<file path="src/rtl/mult_share_arbiter_if.sv">
// mult_share_arbiter_if: requester, response and multiplier-core signals of the
// shared-multiplier arbiter, bundled into one interface.
//   slave  : the arbiter's view (consumes requests, drives the core).
//   master : the environment's view (clients, response consumer, core).
interface mult_share_arbiter_if #(
    parameter int unsigned N    = 4,
    parameter int unsigned NREQ = 4
);
    localparam int unsigned IDW = $clog2(NREQ);

    // Requester side: one valid/ready pair and one operand slice per client
    logic [NREQ-1:0]   req_valid;
    logic [NREQ*N-1:0] req_a;
    logic [NREQ*N-1:0] req_b;
    logic [NREQ-1:0]   req_ready;

    // Shared response channel
    logic              rsp_valid;
    logic              rsp_ready;
    logic [IDW-1:0]    rsp_id;
    logic [2*N-1:0]    rsp_p;
    logic              rsp_err;

    // Multiplier core
    logic              mul_start;
    logic [N-1:0]      mul_a;
    logic [N-1:0]      mul_b;
    logic              mul_done;
    logic [2*N-1:0]    mul_p;

    modport slave (
        input  req_valid, req_a, req_b, rsp_ready, mul_done, mul_p,
        output req_ready, rsp_valid, rsp_id, rsp_p, rsp_err, mul_start, mul_a, mul_b
    );

    modport master (
        output req_valid, req_a, req_b, rsp_ready, mul_done, mul_p,
        input  req_ready, rsp_valid, rsp_id, rsp_p, rsp_err, mul_start, mul_a, mul_b
    );
endinterface

</file>
<file path="src/rtl/mult_share_arbiter.sv">
// mult_share_arbiter: round-robin arbiter that shares one multi-cycle signed
// multiplier core among NREQ requesters. One operation is in flight at a time:
// grant in IDLE, pulse the core in LAUNCH, wait for completion in WAIT, hold the
// tagged 2N-bit product in RESP until the consumer takes it.
// Optional build macro MULT_ARB_TIMEOUT_EN adds a WAIT watchdog of TIMEOUT cycles
// that aborts with rsp_err=1 and rsp_p=0; without it rsp_err is tied low.
module mult_share_arbiter #(
    parameter int unsigned N       = 4,
    parameter int unsigned NREQ    = 4,
    parameter int unsigned TIMEOUT = 64
) (
    input  logic                 clk,
    input  logic                 rst,
    mult_share_arbiter_if.slave  io_bus
);
    localparam int unsigned IDW = $clog2(NREQ);
    localparam int unsigned PW  = 2 * N;

    if (NREQ < 2 || TIMEOUT < 1) begin : g_param_check
        $error("mult_share_arbiter: NREQ must be >= 2 and TIMEOUT >= 1");
    end

    typedef enum logic [1:0] {
        StIdle,
        StLaunch,
        StWait,
        StResp
    } state_t;

    state_t          r_state;
    state_t          w_state_next;

    logic [IDW-1:0]  r_ptr;
    logic [IDW-1:0]  r_rsp_id;
    logic [N-1:0]    r_mul_a;
    logic [N-1:0]    r_mul_b;
    logic [PW-1:0]   r_rsp_p;

    logic            w_any;
    logic [IDW-1:0]  w_win;
    logic [NREQ-1:0] w_onehot;
    logic [N-1:0]    w_sel_a;
    logic [N-1:0]    w_sel_b;

    logic            w_accept;
    logic            w_capture;
    logic            w_abort;
    logic            w_rsp_fire;
    logic            w_timeout;

    // Round-robin search: first valid requester strictly after the pointer, with wrap
    always_comb begin
        w_any = 1'b0;
        w_win = '0;
        for (int k = 1; k <= int'(NREQ); k++) begin
            for (int i = 0; i < int'(NREQ); i++) begin
                if (!w_any && (i == (int'(r_ptr) + k) % int'(NREQ)) && io_bus.req_valid[i]) begin
                    w_any = 1'b1;
                    w_win = IDW'(i);
                end
            end
        end
    end

    // Winner decode: one-hot grant vector and operand slice select
    always_comb begin
        w_onehot = '0;
        w_sel_a  = '0;
        w_sel_b  = '0;
        for (int i = 0; i < int'(NREQ); i++) begin
            if (w_win == IDW'(i)) begin
                w_onehot[i] = 1'b1;
                w_sel_a     = io_bus.req_a[i*N +: N];
                w_sel_b     = io_bus.req_b[i*N +: N];
            end
        end
    end

    // FSM state register
    always_ff @(posedge clk) begin
        if (rst) begin
            r_state <= StIdle;
        end else begin
            r_state <= w_state_next;
        end
    end

    // FSM next-state and per-state strobes
    always_comb begin
        w_state_next = r_state;
        w_accept     = 1'b0;
        w_capture    = 1'b0;
        w_abort      = 1'b0;
        w_rsp_fire   = 1'b0;
        unique case (r_state)
            StIdle: begin
                if (w_any) begin
                    w_accept     = 1'b1;
                    w_state_next = StLaunch;
                end
            end
            StLaunch: begin
                w_state_next = StWait;
            end
            StWait: begin
                // Completion wins over a watchdog expiry in the same cycle
                if (io_bus.mul_done) begin
                    w_capture    = 1'b1;
                    w_state_next = StResp;
                end else if (w_timeout) begin
                    w_abort      = 1'b1;
                    w_state_next = StResp;
                end
            end
            StResp: begin
                if (io_bus.rsp_ready) begin
                    w_rsp_fire   = 1'b1;
                    w_state_next = StIdle;
                end
            end
            default: begin
                w_state_next = StIdle;
            end
        endcase
    end

    // Datapath: operand/ID latch on accept, product capture, pointer update on handshake
    always_ff @(posedge clk) begin
        if (rst) begin
            r_ptr    <= IDW'(NREQ - 1);
            r_rsp_id <= '0;
            r_mul_a  <= '0;
            r_mul_b  <= '0;
            r_rsp_p  <= '0;
        end else begin
            if (w_accept) begin
                r_mul_a  <= w_sel_a;
                r_mul_b  <= w_sel_b;
                r_rsp_id <= w_win;
            end
            if (w_capture) begin
                r_rsp_p <= io_bus.mul_p;
            end else if (w_abort) begin
                r_rsp_p <= '0;
            end
            // The served requester drops to lowest priority for the next round
            if (w_rsp_fire) begin
                r_ptr <= r_rsp_id;
            end
        end
    end

`ifdef MULT_ARB_TIMEOUT_EN
    localparam int unsigned CntW = $clog2(TIMEOUT + 1);

    logic [CntW-1:0] r_wait_cnt;
    logic            r_rsp_err;

    // Watchdog: counts cycles spent in WAIT, cleared in every other state
    always_ff @(posedge clk) begin
        if (rst) begin
            r_wait_cnt <= '0;
        end else if (r_state != StWait) begin
            r_wait_cnt <= '0;
        end else begin
            r_wait_cnt <= r_wait_cnt + CntW'(1);
        end
    end

    // Expires on the TIMEOUT-th WAIT cycle without completion
    assign w_timeout = (r_wait_cnt == CntW'(TIMEOUT - 1));

    // Error flag: set by an abort, cleared by a real completion
    always_ff @(posedge clk) begin
        if (rst) begin
            r_rsp_err <= 1'b0;
        end else if (w_capture) begin
            r_rsp_err <= 1'b0;
        end else if (w_abort) begin
            r_rsp_err <= 1'b1;
        end
    end

    assign io_bus.rsp_err = r_rsp_err;
`else
    assign w_timeout      = 1'b0;
    assign io_bus.rsp_err = 1'b0;
`endif

    // Grant is only shown while not in reset so a held-reset cycle never looks accepted
    assign io_bus.req_ready = (w_accept && !rst) ? w_onehot : '0;
    assign io_bus.rsp_valid = (r_state == StResp);
    assign io_bus.rsp_id    = r_rsp_id;
    assign io_bus.rsp_p     = r_rsp_p;
    assign io_bus.mul_start = (r_state == StLaunch);
    assign io_bus.mul_a     = r_mul_a;
    assign io_bus.mul_b     = r_mul_b;

endmodule
</file>
<file path="src/flat_wrapper.sv">
// flat-port wrapper written by rule: the top's interface ports become plain ports
module mult_share_arbiter_flat 
#(
    parameter int unsigned N       = 4,
    parameter int unsigned NREQ    = 4,
    parameter int unsigned TIMEOUT = 64
)
  (clk, rst, io_bus_req_valid, io_bus_req_a, io_bus_req_b, io_bus_rsp_ready, io_bus_mul_done, io_bus_mul_p, io_bus_req_ready, io_bus_rsp_valid, io_bus_rsp_id, io_bus_rsp_p, io_bus_rsp_err, io_bus_mul_start, io_bus_mul_a, io_bus_mul_b);
  mult_share_arbiter_if #(.N(N), .NREQ(NREQ)) io_bus_i ();
  input  logic clk;
  input  logic rst;
  input wire logic [$bits(io_bus_i.req_valid)-1:0] io_bus_req_valid;
  input wire logic [$bits(io_bus_i.req_a)-1:0] io_bus_req_a;
  input wire logic [$bits(io_bus_i.req_b)-1:0] io_bus_req_b;
  input wire logic [$bits(io_bus_i.rsp_ready)-1:0] io_bus_rsp_ready;
  input wire logic [$bits(io_bus_i.mul_done)-1:0] io_bus_mul_done;
  input wire logic [$bits(io_bus_i.mul_p)-1:0] io_bus_mul_p;
  output wire logic [$bits(io_bus_i.req_ready)-1:0] io_bus_req_ready;
  output wire logic [$bits(io_bus_i.rsp_valid)-1:0] io_bus_rsp_valid;
  output wire logic [$bits(io_bus_i.rsp_id)-1:0] io_bus_rsp_id;
  output wire logic [$bits(io_bus_i.rsp_p)-1:0] io_bus_rsp_p;
  output wire logic [$bits(io_bus_i.rsp_err)-1:0] io_bus_rsp_err;
  output wire logic [$bits(io_bus_i.mul_start)-1:0] io_bus_mul_start;
  output wire logic [$bits(io_bus_i.mul_a)-1:0] io_bus_mul_a;
  output wire logic [$bits(io_bus_i.mul_b)-1:0] io_bus_mul_b;
  assign io_bus_i.req_valid = io_bus_req_valid;
  assign io_bus_i.req_a = io_bus_req_a;
  assign io_bus_i.req_b = io_bus_req_b;
  assign io_bus_i.rsp_ready = io_bus_rsp_ready;
  assign io_bus_i.mul_done = io_bus_mul_done;
  assign io_bus_i.mul_p = io_bus_mul_p;
  assign io_bus_req_ready = io_bus_i.req_ready;
  assign io_bus_rsp_valid = io_bus_i.rsp_valid;
  assign io_bus_rsp_id = io_bus_i.rsp_id;
  assign io_bus_rsp_p = io_bus_i.rsp_p;
  assign io_bus_rsp_err = io_bus_i.rsp_err;
  assign io_bus_mul_start = io_bus_i.mul_start;
  assign io_bus_mul_a = io_bus_i.mul_a;
  assign io_bus_mul_b = io_bus_i.mul_b;
  mult_share_arbiter #(.N(N), .NREQ(NREQ), .TIMEOUT(TIMEOUT)) u_core (.clk(clk), .rst(rst), .io_bus(io_bus_i));
endmodule
</file>
<file path="config.mk">
export PLATFORM = asap7
export DESIGN_NAME = mult_share_arbiter_flat
export DESIGN_NICKNAME = d
export VERILOG_FILES = /design/src/rtl/mult_share_arbiter_if.sv /design/src/rtl/mult_share_arbiter.sv /design/src/flat_wrapper.sv
export SDC_FILE = /design/constraint.sdc
export NUM_CORES = 1
export LEC_CHECK = 0
export CORE_AREA = 1 1 5.6 10.2
export CORNER = TC
export DETAILED_ROUTE_END_ITERATION = 6
export DIE_AREA = 0 0 6.6 11.2
export DONT_BUFFER_PORTS = 1
export PLACE_DENSITY = 0.75
export SLEW_MARGIN = 20
export SYNTH_ARGS = -nofsm -noshare
export SYNTH_HDL_FRONTEND = slang
export SYNTH_SLANG_ARGS = --single-unit
</file>
<file path="constraint.sdc">
# times in ps, capacitances in fF
create_clock -name clk -period 264 [get_ports clk]
set_input_delay 0 -clock clk [delete_from_list [all_inputs] [get_ports clk]]
set_output_delay 0 -clock clk [all_outputs]
set_load 5 [all_outputs]
</file>
Word level (Yosys, flattened, before mapping)
Index checks and enable logic that the tools add are counted.
{"block": "classes", "add_sub_neg": 4, "n_bitwise": 4, "reduce_logical": 59, "muxes": 55, "eq_ne": 21}
{"operator": "logical NOT 32 bit", "n": 4}
{"operator": "2-to-1 mux 4 bit", "n": 9}
{"operator": "2-to-1 mux 2 bit", "n": 17}
{"operator": "logical AND 1 bit", "n": 32}
{"operator": "2-to-1 mux 1 bit", "n": 27}
{"operator": "== test 3 bit (first input constant)", "n": 8}
{"operator": "logical NOT 1 bit", "n": 16}
{"operator": "== test 2 x 3 -> 1 bit (first input constant)", "n": 4}
{"operator": "== test 2 bit (second input constant)", "n": 4}
{"operator": "2-to-1 mux 8 bit", "n": 1}
{"operator": "one-hot mux 2 bit (4 select lines)", "n": 1}
{"operator": "OR reduction 2 bit", "n": 4}
{"operator": "adder 2 x 1 -> 2 bit (second input constant)", "n": 2}
{"operator": "adder 2 bit (second input constant)", "n": 2}
{"operator": "bitwise AND 1 bit (first input constant)", "n": 4}
{"operator": "== test 2 x 1 -> 1 bit (second input constant)", "n": 2}
{"operator": "logical NOT 2 bit", "n": 2}
{"operator": "!= test 2 bit (second input constant)", "n": 2}
{"operator": "AND reduction 3 bit", "n": 1}
{"operator": "!= test 2 x 1 -> 1 bit (second input constant)", "n": 1}
{"block": "word_totals", "input_bits": 48, "regBits": 22}

Depth between registers and ports, before layout
Gate-level depths: netlist of the first run.
{"block": "depth", "ltp_word": 71, "ltp_mapped": 7}

Worst setup path before layout of the first run
OpenSTA, ideal clock, no wires.
{"block": "synth_path", "kind": "register to register", "start": "register u_core.r_ptr[0]", "end": "register u_core.r_mul_b[0] (netlist: u_core.io_bus.mul_b[0])", "t_arrival_ps": 233.1, "path_stages_with_launch": 8, "setup_time_ps": 20.2, "path_slack_ps": 10.7, "path_cell_list": "DFFHQNx1 -> NAND2x1 -> OA211x2 -> BUFx6f -> OAI21x1 -> BUFx3 -> AO221x1 -> OA211x2"}
{"block": "synth_between", "elab_chain_len": 71, "elab_cells_between_ends": 115, "cone_classes": "4 x add/sub; 15 x eq/ne; 37 x mux; 4 x bitwise; 55 x reduce/logical"}
{"item": "start, declared", "line": "mult_share_arbiter.sv:33", "rtl": "logic [IDW-1:0] r_ptr;"}
{"item": "start signal, assigned", "line": "mult_share_arbiter.sv:130", "rtl": "r_ptr <= IDW'(NREQ - 1);"}
{"item": "start signal, assigned", "line": "mult_share_arbiter.sv:148", "rtl": "r_ptr <= r_rsp_id;"}
{"item": "adder 2 x 1 -> 2 bit", "line": "mult_share_arbiter.sv:57", "rtl": "if (!w_any && (i == (int'(r_ptr) + k) % int'(NREQ)) && io_bus.req_valid[i]) begin"}
{"item": "OR reduction 2 bit (no line)"}
{"item": "bitwise AND 1 bit (no line)"}
{"item": "logical NOT 32 bit", "line": "mult_share_arbiter.sv:57"}
{"item": "logical AND 1 bit", "line": "mult_share_arbiter.sv:57"}
{"item": "2-to-1 mux 1 bit", "line": "mult_share_arbiter.sv:57"}
{"item": "logical NOT 1 bit", "line": "mult_share_arbiter.sv:57"}
{"item": "logical AND 1 bit (2 in series)", "line": "mult_share_arbiter.sv:57"}
{"item": "[... 49 more ...]"}
{"item": "logical NOT 1 bit", "line": "mult_share_arbiter.sv:57"}
{"item": "logical AND 1 bit (2 in series)", "line": "mult_share_arbiter.sv:57"}
{"item": "2-to-1 mux 1 bit", "line": "mult_share_arbiter.sv:57"}
{"item": "logical NOT 1 bit", "line": "mult_share_arbiter.sv:57"}
{"item": "logical AND 1 bit (2 in series)", "line": "mult_share_arbiter.sv:57"}
{"item": "2-to-1 mux 2 bit", "line": "mult_share_arbiter.sv:57"}
{"item": "logical NOT 2 bit", "line": "mult_share_arbiter.sv:71", "rtl": "if (w_win == IDW'(i)) begin"}
{"item": "2-to-1 mux 4 bit (4 in series)", "line": "mult_share_arbiter.sv:71"}
{"item": "end signal, assigned", "line": "mult_share_arbiter.sv:138", "rtl": "r_mul_b <= w_sel_b;"}
{"item": "end, declared", "line": "mult_share_arbiter.sv:36", "rtl": "logic [N-1:0] r_mul_b;"}
Parallel ways exist; a longest one is shown, timed or not.
A chain may end at the register's enable or synchronous reset.

Worst setup path after layout of the first run
{"block": "layout_path", "start": "register u_core.r_ptr[0]", "end": "output io_bus_req_ready[3]"}
{"block": "layout_between", "elab_chain_len": 70, "elab_cells_between_ends": 111, "cone_classes": "4 x add/sub; 13 x eq/ne; 35 x mux; 4 x bitwise; 55 x reduce/logical"}
{"item": "adder 2 x 1 -> 2 bit", "line": "mult_share_arbiter.sv:57"}
{"item": "OR reduction 2 bit (no line)"}
{"item": "bitwise AND 1 bit (no line)"}
{"item": "logical NOT 32 bit", "line": "mult_share_arbiter.sv:57"}
{"item": "logical AND 1 bit", "line": "mult_share_arbiter.sv:57"}
{"item": "2-to-1 mux 1 bit", "line": "mult_share_arbiter.sv:57"}
{"item": "logical NOT 1 bit", "line": "mult_share_arbiter.sv:57"}
{"item": "logical AND 1 bit (2 in series)", "line": "mult_share_arbiter.sv:57"}
{"item": "[... 52 more ...]"}
{"item": "2-to-1 mux 1 bit", "line": "mult_share_arbiter.sv:57"}
{"item": "logical NOT 1 bit", "line": "mult_share_arbiter.sv:57"}
{"item": "logical AND 1 bit (2 in series)", "line": "mult_share_arbiter.sv:57"}
{"item": "2-to-1 mux 1 bit", "line": "mult_share_arbiter.sv:57"}
{"item": "2-to-1 mux 1 bit", "line": "mult_share_arbiter.sv:97", "rtl": "if (w_any) begin"}
{"item": "2-to-1 mux 1 bit", "line": "mult_share_arbiter.sv:95", "rtl": "unique case (r_state)"}
{"item": "logical AND 1 bit", "line": "mult_share_arbiter.sv:191", "rtl": "assign io_bus.req_ready = (w_accept && !rst) ? w_onehot : '0;"}
{"item": "2-to-1 mux 4 bit *", "line": "mult_share_arbiter.sv:191"}
{"item": "end, declared", "line": "flat_wrapper.sv:18", "rtl": "output wire logic [$bits(io_bus_i.req_ready)-1:0] io_bus_req_ready;"}
Mark *: on every way between the ends. The rest lies on a longest branch, timed or not.

==> reports/metrics.yaml, run 1 <==
synth_top_area_share_pct: 32.7
final_util_pct: 64.9
synth.most_common_cell: "OA211x2"
syn_to_final_growth_pct: 33.6
synth_ff_type: "DFFHQNx1"
diodes: 0
crit_required_ps: 264
period_needed_ps: 262
r2r_cells: 7
path_class: "reg -> out"
synth_nets: 213
min_from: "io_bus_req_b[1]"
die_x_um: 6.60
cts_made_buffers: 3
powerDensity_nw_per_um2: 11400
nets: 275
max_slew.worst_pin.slew_ps: 131
htree_levels: 1
grt_first_pass_wirelength_um: 794
hold_class: "in -> reg"
initial_core_util_pct: 48.6
maxSlewViolCount: 0
cts_root_buf: "BUFx2"
synthSimpleGateAreaFrac_pct: 19.6
worst_setup_path_end_kind: "primary output"
dr_total_vias: 1780
hold-path-endpoint: "u_core.io_bus.mul_b[1]"
place_hpwl_um: 377
path_clk_slew_ps: 39
wire_per_inst_um: 1.71
post-route-period-util_pct: 99.3
cp_max_fo: 6
dieArea_um2: 73.9
via_per_inst: 6.10
first_iter_violations: 21
overflow: 0
whs_path_depth: 3
yosys.area.top_type: "DFFHQNx1"
ys_ff_latch: 22
place_congestion: 0.567
yosysUniqueCellTypes: 23
clock_sinks: 22
grtUsageTotal_pct: 8.31
rrSetupSlack_ps: 5
wl_m3_um: 255
ys_top_cells_by_count: "28 x OA211x2, 27 x INVx1, 22 x DFFHQNx1"
skew_ps: 4.93
die_height_um: 11.2
grt_pass1_vias: 1837
setup_viol: 0
io_buffers: 0
synth_comb_area_leader: "compound AO/OA/AOI/OAI gates"
m2_length_um: 140
tns_ps: 0
ioPinCount: 73
first_pass_iters: 4
ir_drop_mv: 4.61
synth-xor-area-share_pct: 0
p_leak_uw: 0.0222
clock_path_buffers: 2
syn_area_per_cell_um2: 0.119
rows: 33
ys_warn_count: 1
synth-compound-area-share_pct: 35.6
wl_m4_um: 60
nFillCells: 209
rsz0062_at_grt: "true"
routed_wl_um: 499
grt_max_degree: 22
synth_cells: 165
ant_nets: 0
drive_gt1_share_pct: 60.2
crit_path_start_kind: "flip-flop"
status: "finished, final reports clean"
hold_viol_final: 0
ys_async_sr_fraction_pct: 0
arrival_ps: 262
cts_tree: "built"
clk_latency_ps: 48
synth_adder_area_share_pct: 0
ys_seq_area_share_pct: 32.7
synth_area_leaders: "DFFHQNx1 33%, OA211x2 17%, NAND2x1 7.1%, INVx1 6.0%, AO221x1 5.9%"
startpoint: "u_core.r_ptr[0]"
core_um2: 40.4
drc_errors: 0
r2r_end: "u_core.io_bus.mul_b[0]"
drv_cap: 0
whs_ps: 4.91
synthesis.area_um2: 19.6
max-slew-margin-rel_pct: 59.2
max_freq_mhz: 3810
r2r-start: "u_core.r_ptr[0]"
[cell families after synthesis]
kind of cell	Yosys count
buf+inv	40
compound gates	61
other cells	1
simple gates	41
flops	22
[worst max path at each step]
stage	endpoint	slack (ps)	cells after the start
6_report	io_bus_req_ready[3]	2	5
3_3_place_gp	u_core.io_bus.mul_a[2]	10	6
5_1_grt	io_bus_req_ready[1]	-6	5
4_1_cts	io_bus_req_ready[2]	-2	5
3_5_place_dp	u_core.io_bus.mul_a[2]	4	6
2_1_floorplan	u_core.io_bus.mul_b[0]	11	7
[flip-flops by register name, summed over array words and instances, names as in the netlist]
signal                count
u_core.io_bus.mul_a       4
u_core.r_state            2
u_core.r_ptr              2
u_core.io_bus.rsp_p       8
u_core.io_bus.rsp_id      2
u_core.io_bus.mul_b       4
[per-stage QoR]
stage	total power, uW	std cells	setup WS [ps]	instance area [um2]
floorplan	224	165	10.7	19.6
CTS	298	291	-2.22	26.1
global placement	228	224	10.1	20.9
detailed placement	230	224	4.00	20.9
global route	307	292	-6.17	26.2
finish	299	292	1.80	26.2
[where the power goes]
part           internal [uW]  total [uW]  leakage (uW)  switching [uW]
logic                   59.2         124        0.0169            65.2
clock network           18.7        48.8      0.000341            30.1
registers                117         126       0.00503            8.66
total                    195         299        0.0222             104
[worst max-delay path, cell delays in order (launching register included)]
cell	delay, ps
DFFHQNx1	68
NAND2x1	15
OA211x2	40
OAI21x1	17
BUFx3	25
AND4x2	48
[area by class of cell]
class	instances	area [um2]	share of cell area, %
Multi-Input combinational cell	102	11.0	42.0
Sequential cell	22	6.44	24.6
Timing Repair Buffer	70	5.25	20.0
Tap cell	66	1.92	7.34
Inverter	27	1.21	4.61
Clock buffer	4	0.335	1.28
Tie cell	1	0.0437	0.167
[metal layers]
metal  GRT usage (%)  up-vias  part of all wire (%)
M7                 0        -                     0
M6                 0        0                     0
M5              3.81        0                   8.4
M4              3.66       43                    12
M3              18.7      125                    51
M2              13.9      919                    28
M1                 -      693                     -
[timing repair]
| item | CTS | global route |
|---|---|---|
| setup buffers | 3 | 1 |
| hold buffers | 60 | 0 |
| hold endpoints to repair | 21 | 0 |
| endpoints found under the setup margin | 4 | 4 |
| gates resized for setup | 5 | 3 |
| pin swaps | 2 | 7 |
[cell usage in the layout (no fill, tap or decap), drive strengths merged]
cell,instances
OAI21,1
OR4,1
TIELO,1
AND3,2
INV,27
OA21,10
NOR2,4
AND2,10
OA211,28
BUF,74
NAND2,16
AND4,1
DFFHQN,22
AO21,12
OR3,3
AO221,8
NAND3,1
OA222,1
OR2,3
AOI221,1
Note: power is estimated with default switching activity, not from simulation.
==> inputs of run 2 (changes only) <==
Settings changed: CORE_AREA 1 1 5.6 10.2 to 1 1 5.2 9.4, DIE_AREA 0 0 6.6 11.2 to 0 0 6.2 10.4, PLACE_DENSITY 0.75 to 0.86, REMOVE_ABC_BUFFERS set to 1.
==> run 2 against run 1 <==
The flow now finishes with violations (negative setup slack); critical path type unchanged; core utilization rose by 12 points; power fell by 0.40%; critical path depth did not move; combinational power barely moved.
==> reports/metrics.yaml, run 2 (same netlist as run 1, synthesis figures left out) <==
status: "complete, but fails checks"
violations: "negative setup slack"
drv_cap: 0
die_height_um: 10.4
io_buffers: 0
p_total_uw: 298
grt_use_m3_pct: 22.4
cts_tree: "built"
ant_nets: 0
place_area_um2: 20.7
hold_class: "in -> reg"
hold_viol_final: 0
cp_max_fo: 5
initial_core_util_pct: 58.3
crit_required_ps: 264
cts_made_buffers: 3
fin_ws_ps: -3.06
rsz0062_at_grt: "true"
routed_wl_um: 512
worst_setup_path_end_kind: "primary output"
clock_sinks: 22
m2_usage_pct: 16.4
path_class: "reg -> out"
dr_total_vias: 1802
skew_ps: 5.09
grt_use_m4_pct: 4.79
path_clk_slew_ps: 39
maxSlewViolCount: 0
powerDensity_nw_per_um2: 11500
syn_to_final_growth_pct: 32.2
max-slew-margin-rel_pct: 60.7
clock_path_buffers: 2
clk_latency_ps: 49
grtUsageTotal_pct: 9.90
ir_drop_mv: 3.96
ioPinCount: 73
die_x_um: 6.20
p_leak_uw: 0.0222
cts_root_buf: "BUFx2"
place_congestion: 0.593
whs_ps: 4.69
fin_area_um2: 26.0
crit_path_start_kind: "flip-flop"
rows: 30
arrival_ps: 267
period_needed_ps: 267
core_um2: 33.7
diodes: 0
overflow: 0
grt_first_pass_wirelength_um: 815
drive_gt1_share_pct: 59.4
drc_errors: 0
layout_common_cells: "62 x BUFx2, 28 x OA211x2, 25 x INVx1"
htree_levels: 1
post-route-period-util_pct: 101
largest_reg_flops: 8
layout_commonest_cell: "BUFx2"
wire_per_inst_um: 1.80
first_iter_violations: 47
via_per_inst: 6.35
nets: 273
top_usage_layer: "M3"
grt_max_degree: 22
place_hpwl_um: 349
setup_viol: 4
grt_pass1_vias: 1829
first_pass_iters: 4
max_slew.worst_pin.slew_ps: 126
dieArea_um2: 64.5
max_freq_mhz: 3740
run 2: cell types whose count changed in the layout (fill, tap and decap cells not counted):
cell / before / now
OR2x6: 1 / 2
DFFHQNx2: 2 / 1
DFFHQNx1: 20 / 21
BUFx3: 10 / 9
BUFx2: 63 / 62
OR2x2: 2 / 1
run 2: path summary, 6_finish.rpt:
kind                            slack [ps]  cells past startpoint                      to                    start
worst max-delay path                    -3                      5     io_bus_req_ready[3]          u_core.r_ptr[0]
worst min-delay path                     5                      3  u_core.io_bus.mul_b[2]         io_bus_req_b[10]
worst max register to register          -1                      7  u_core.io_bus.mul_b[1]          u_core.r_ptr[0]
worst min register to register          91                      3         u_core.r_ptr[1]  u_core.io_bus.rsp_id[1]
run 2: power by group:
group | total, uW | internal, uW | switching [uW]
Combinational | 123 | 58.1 | 65.1
Sequential | 126 | 117 | 8.97
Clock | 48.7 | 18.7 | 30.0
run 2: what timing repair did:
item / CTS / global route
hold endpoints to repair: 21 / 1
setup endpoints to repair: 9 / 10
setup buffers: 3 / 1
hold buffers: 58 / 1
pin swaps: 1 / 1
gates resized for setup: 5 / 3
run 2: per-layer routing:
metal  up-vias  share of wire [%]  wire, um
M1         689                  -         -
M2         881                 25       126
M3         178                 53       271
M4          54                 15        78
M5           0                7.0        36
M6           0                  0         0
M7           -                  0         0
run 2: worst max-delay path: stages (launching register included):
cell	delay [ps]
DFFHQNx1	69
NAND2x1	17
OA211x2	42
OAI21x1	16
BUFx3	25
AND4x2	47
run 2: area by class of cell:
class / instances / area [um2]
Multi-Input combinational cell: 102 / 11.1
Fill cell: 154 / 7.71
Sequential cell: 22 / 6.43
Timing Repair Buffer: 68 / 5.09
Tap cell: 60 / 1.75
Inverter: 27 / 1.21
Clock buffer: 4 / 0.335
Tie cell: 1 / 0.0437
run 2: through the flow:
step / setup TNS (ps) / worst slack [ps] / instances / util, %
4_1_cts: -1.10 / -1.10 / 282 / 76.1
2_1_floorplan: -76.2 / -9.59 / 152 / -
6_report: -5.89 / -3.06 / 284 / 77.1
5_1_grt: -39.2 / -9.86 / 284 / 77.1
3_3_place_gp: 0 / 7.93 / 217 / 61.4
3_5_place_dp: 0 / 2.74 / 217 / 61.4
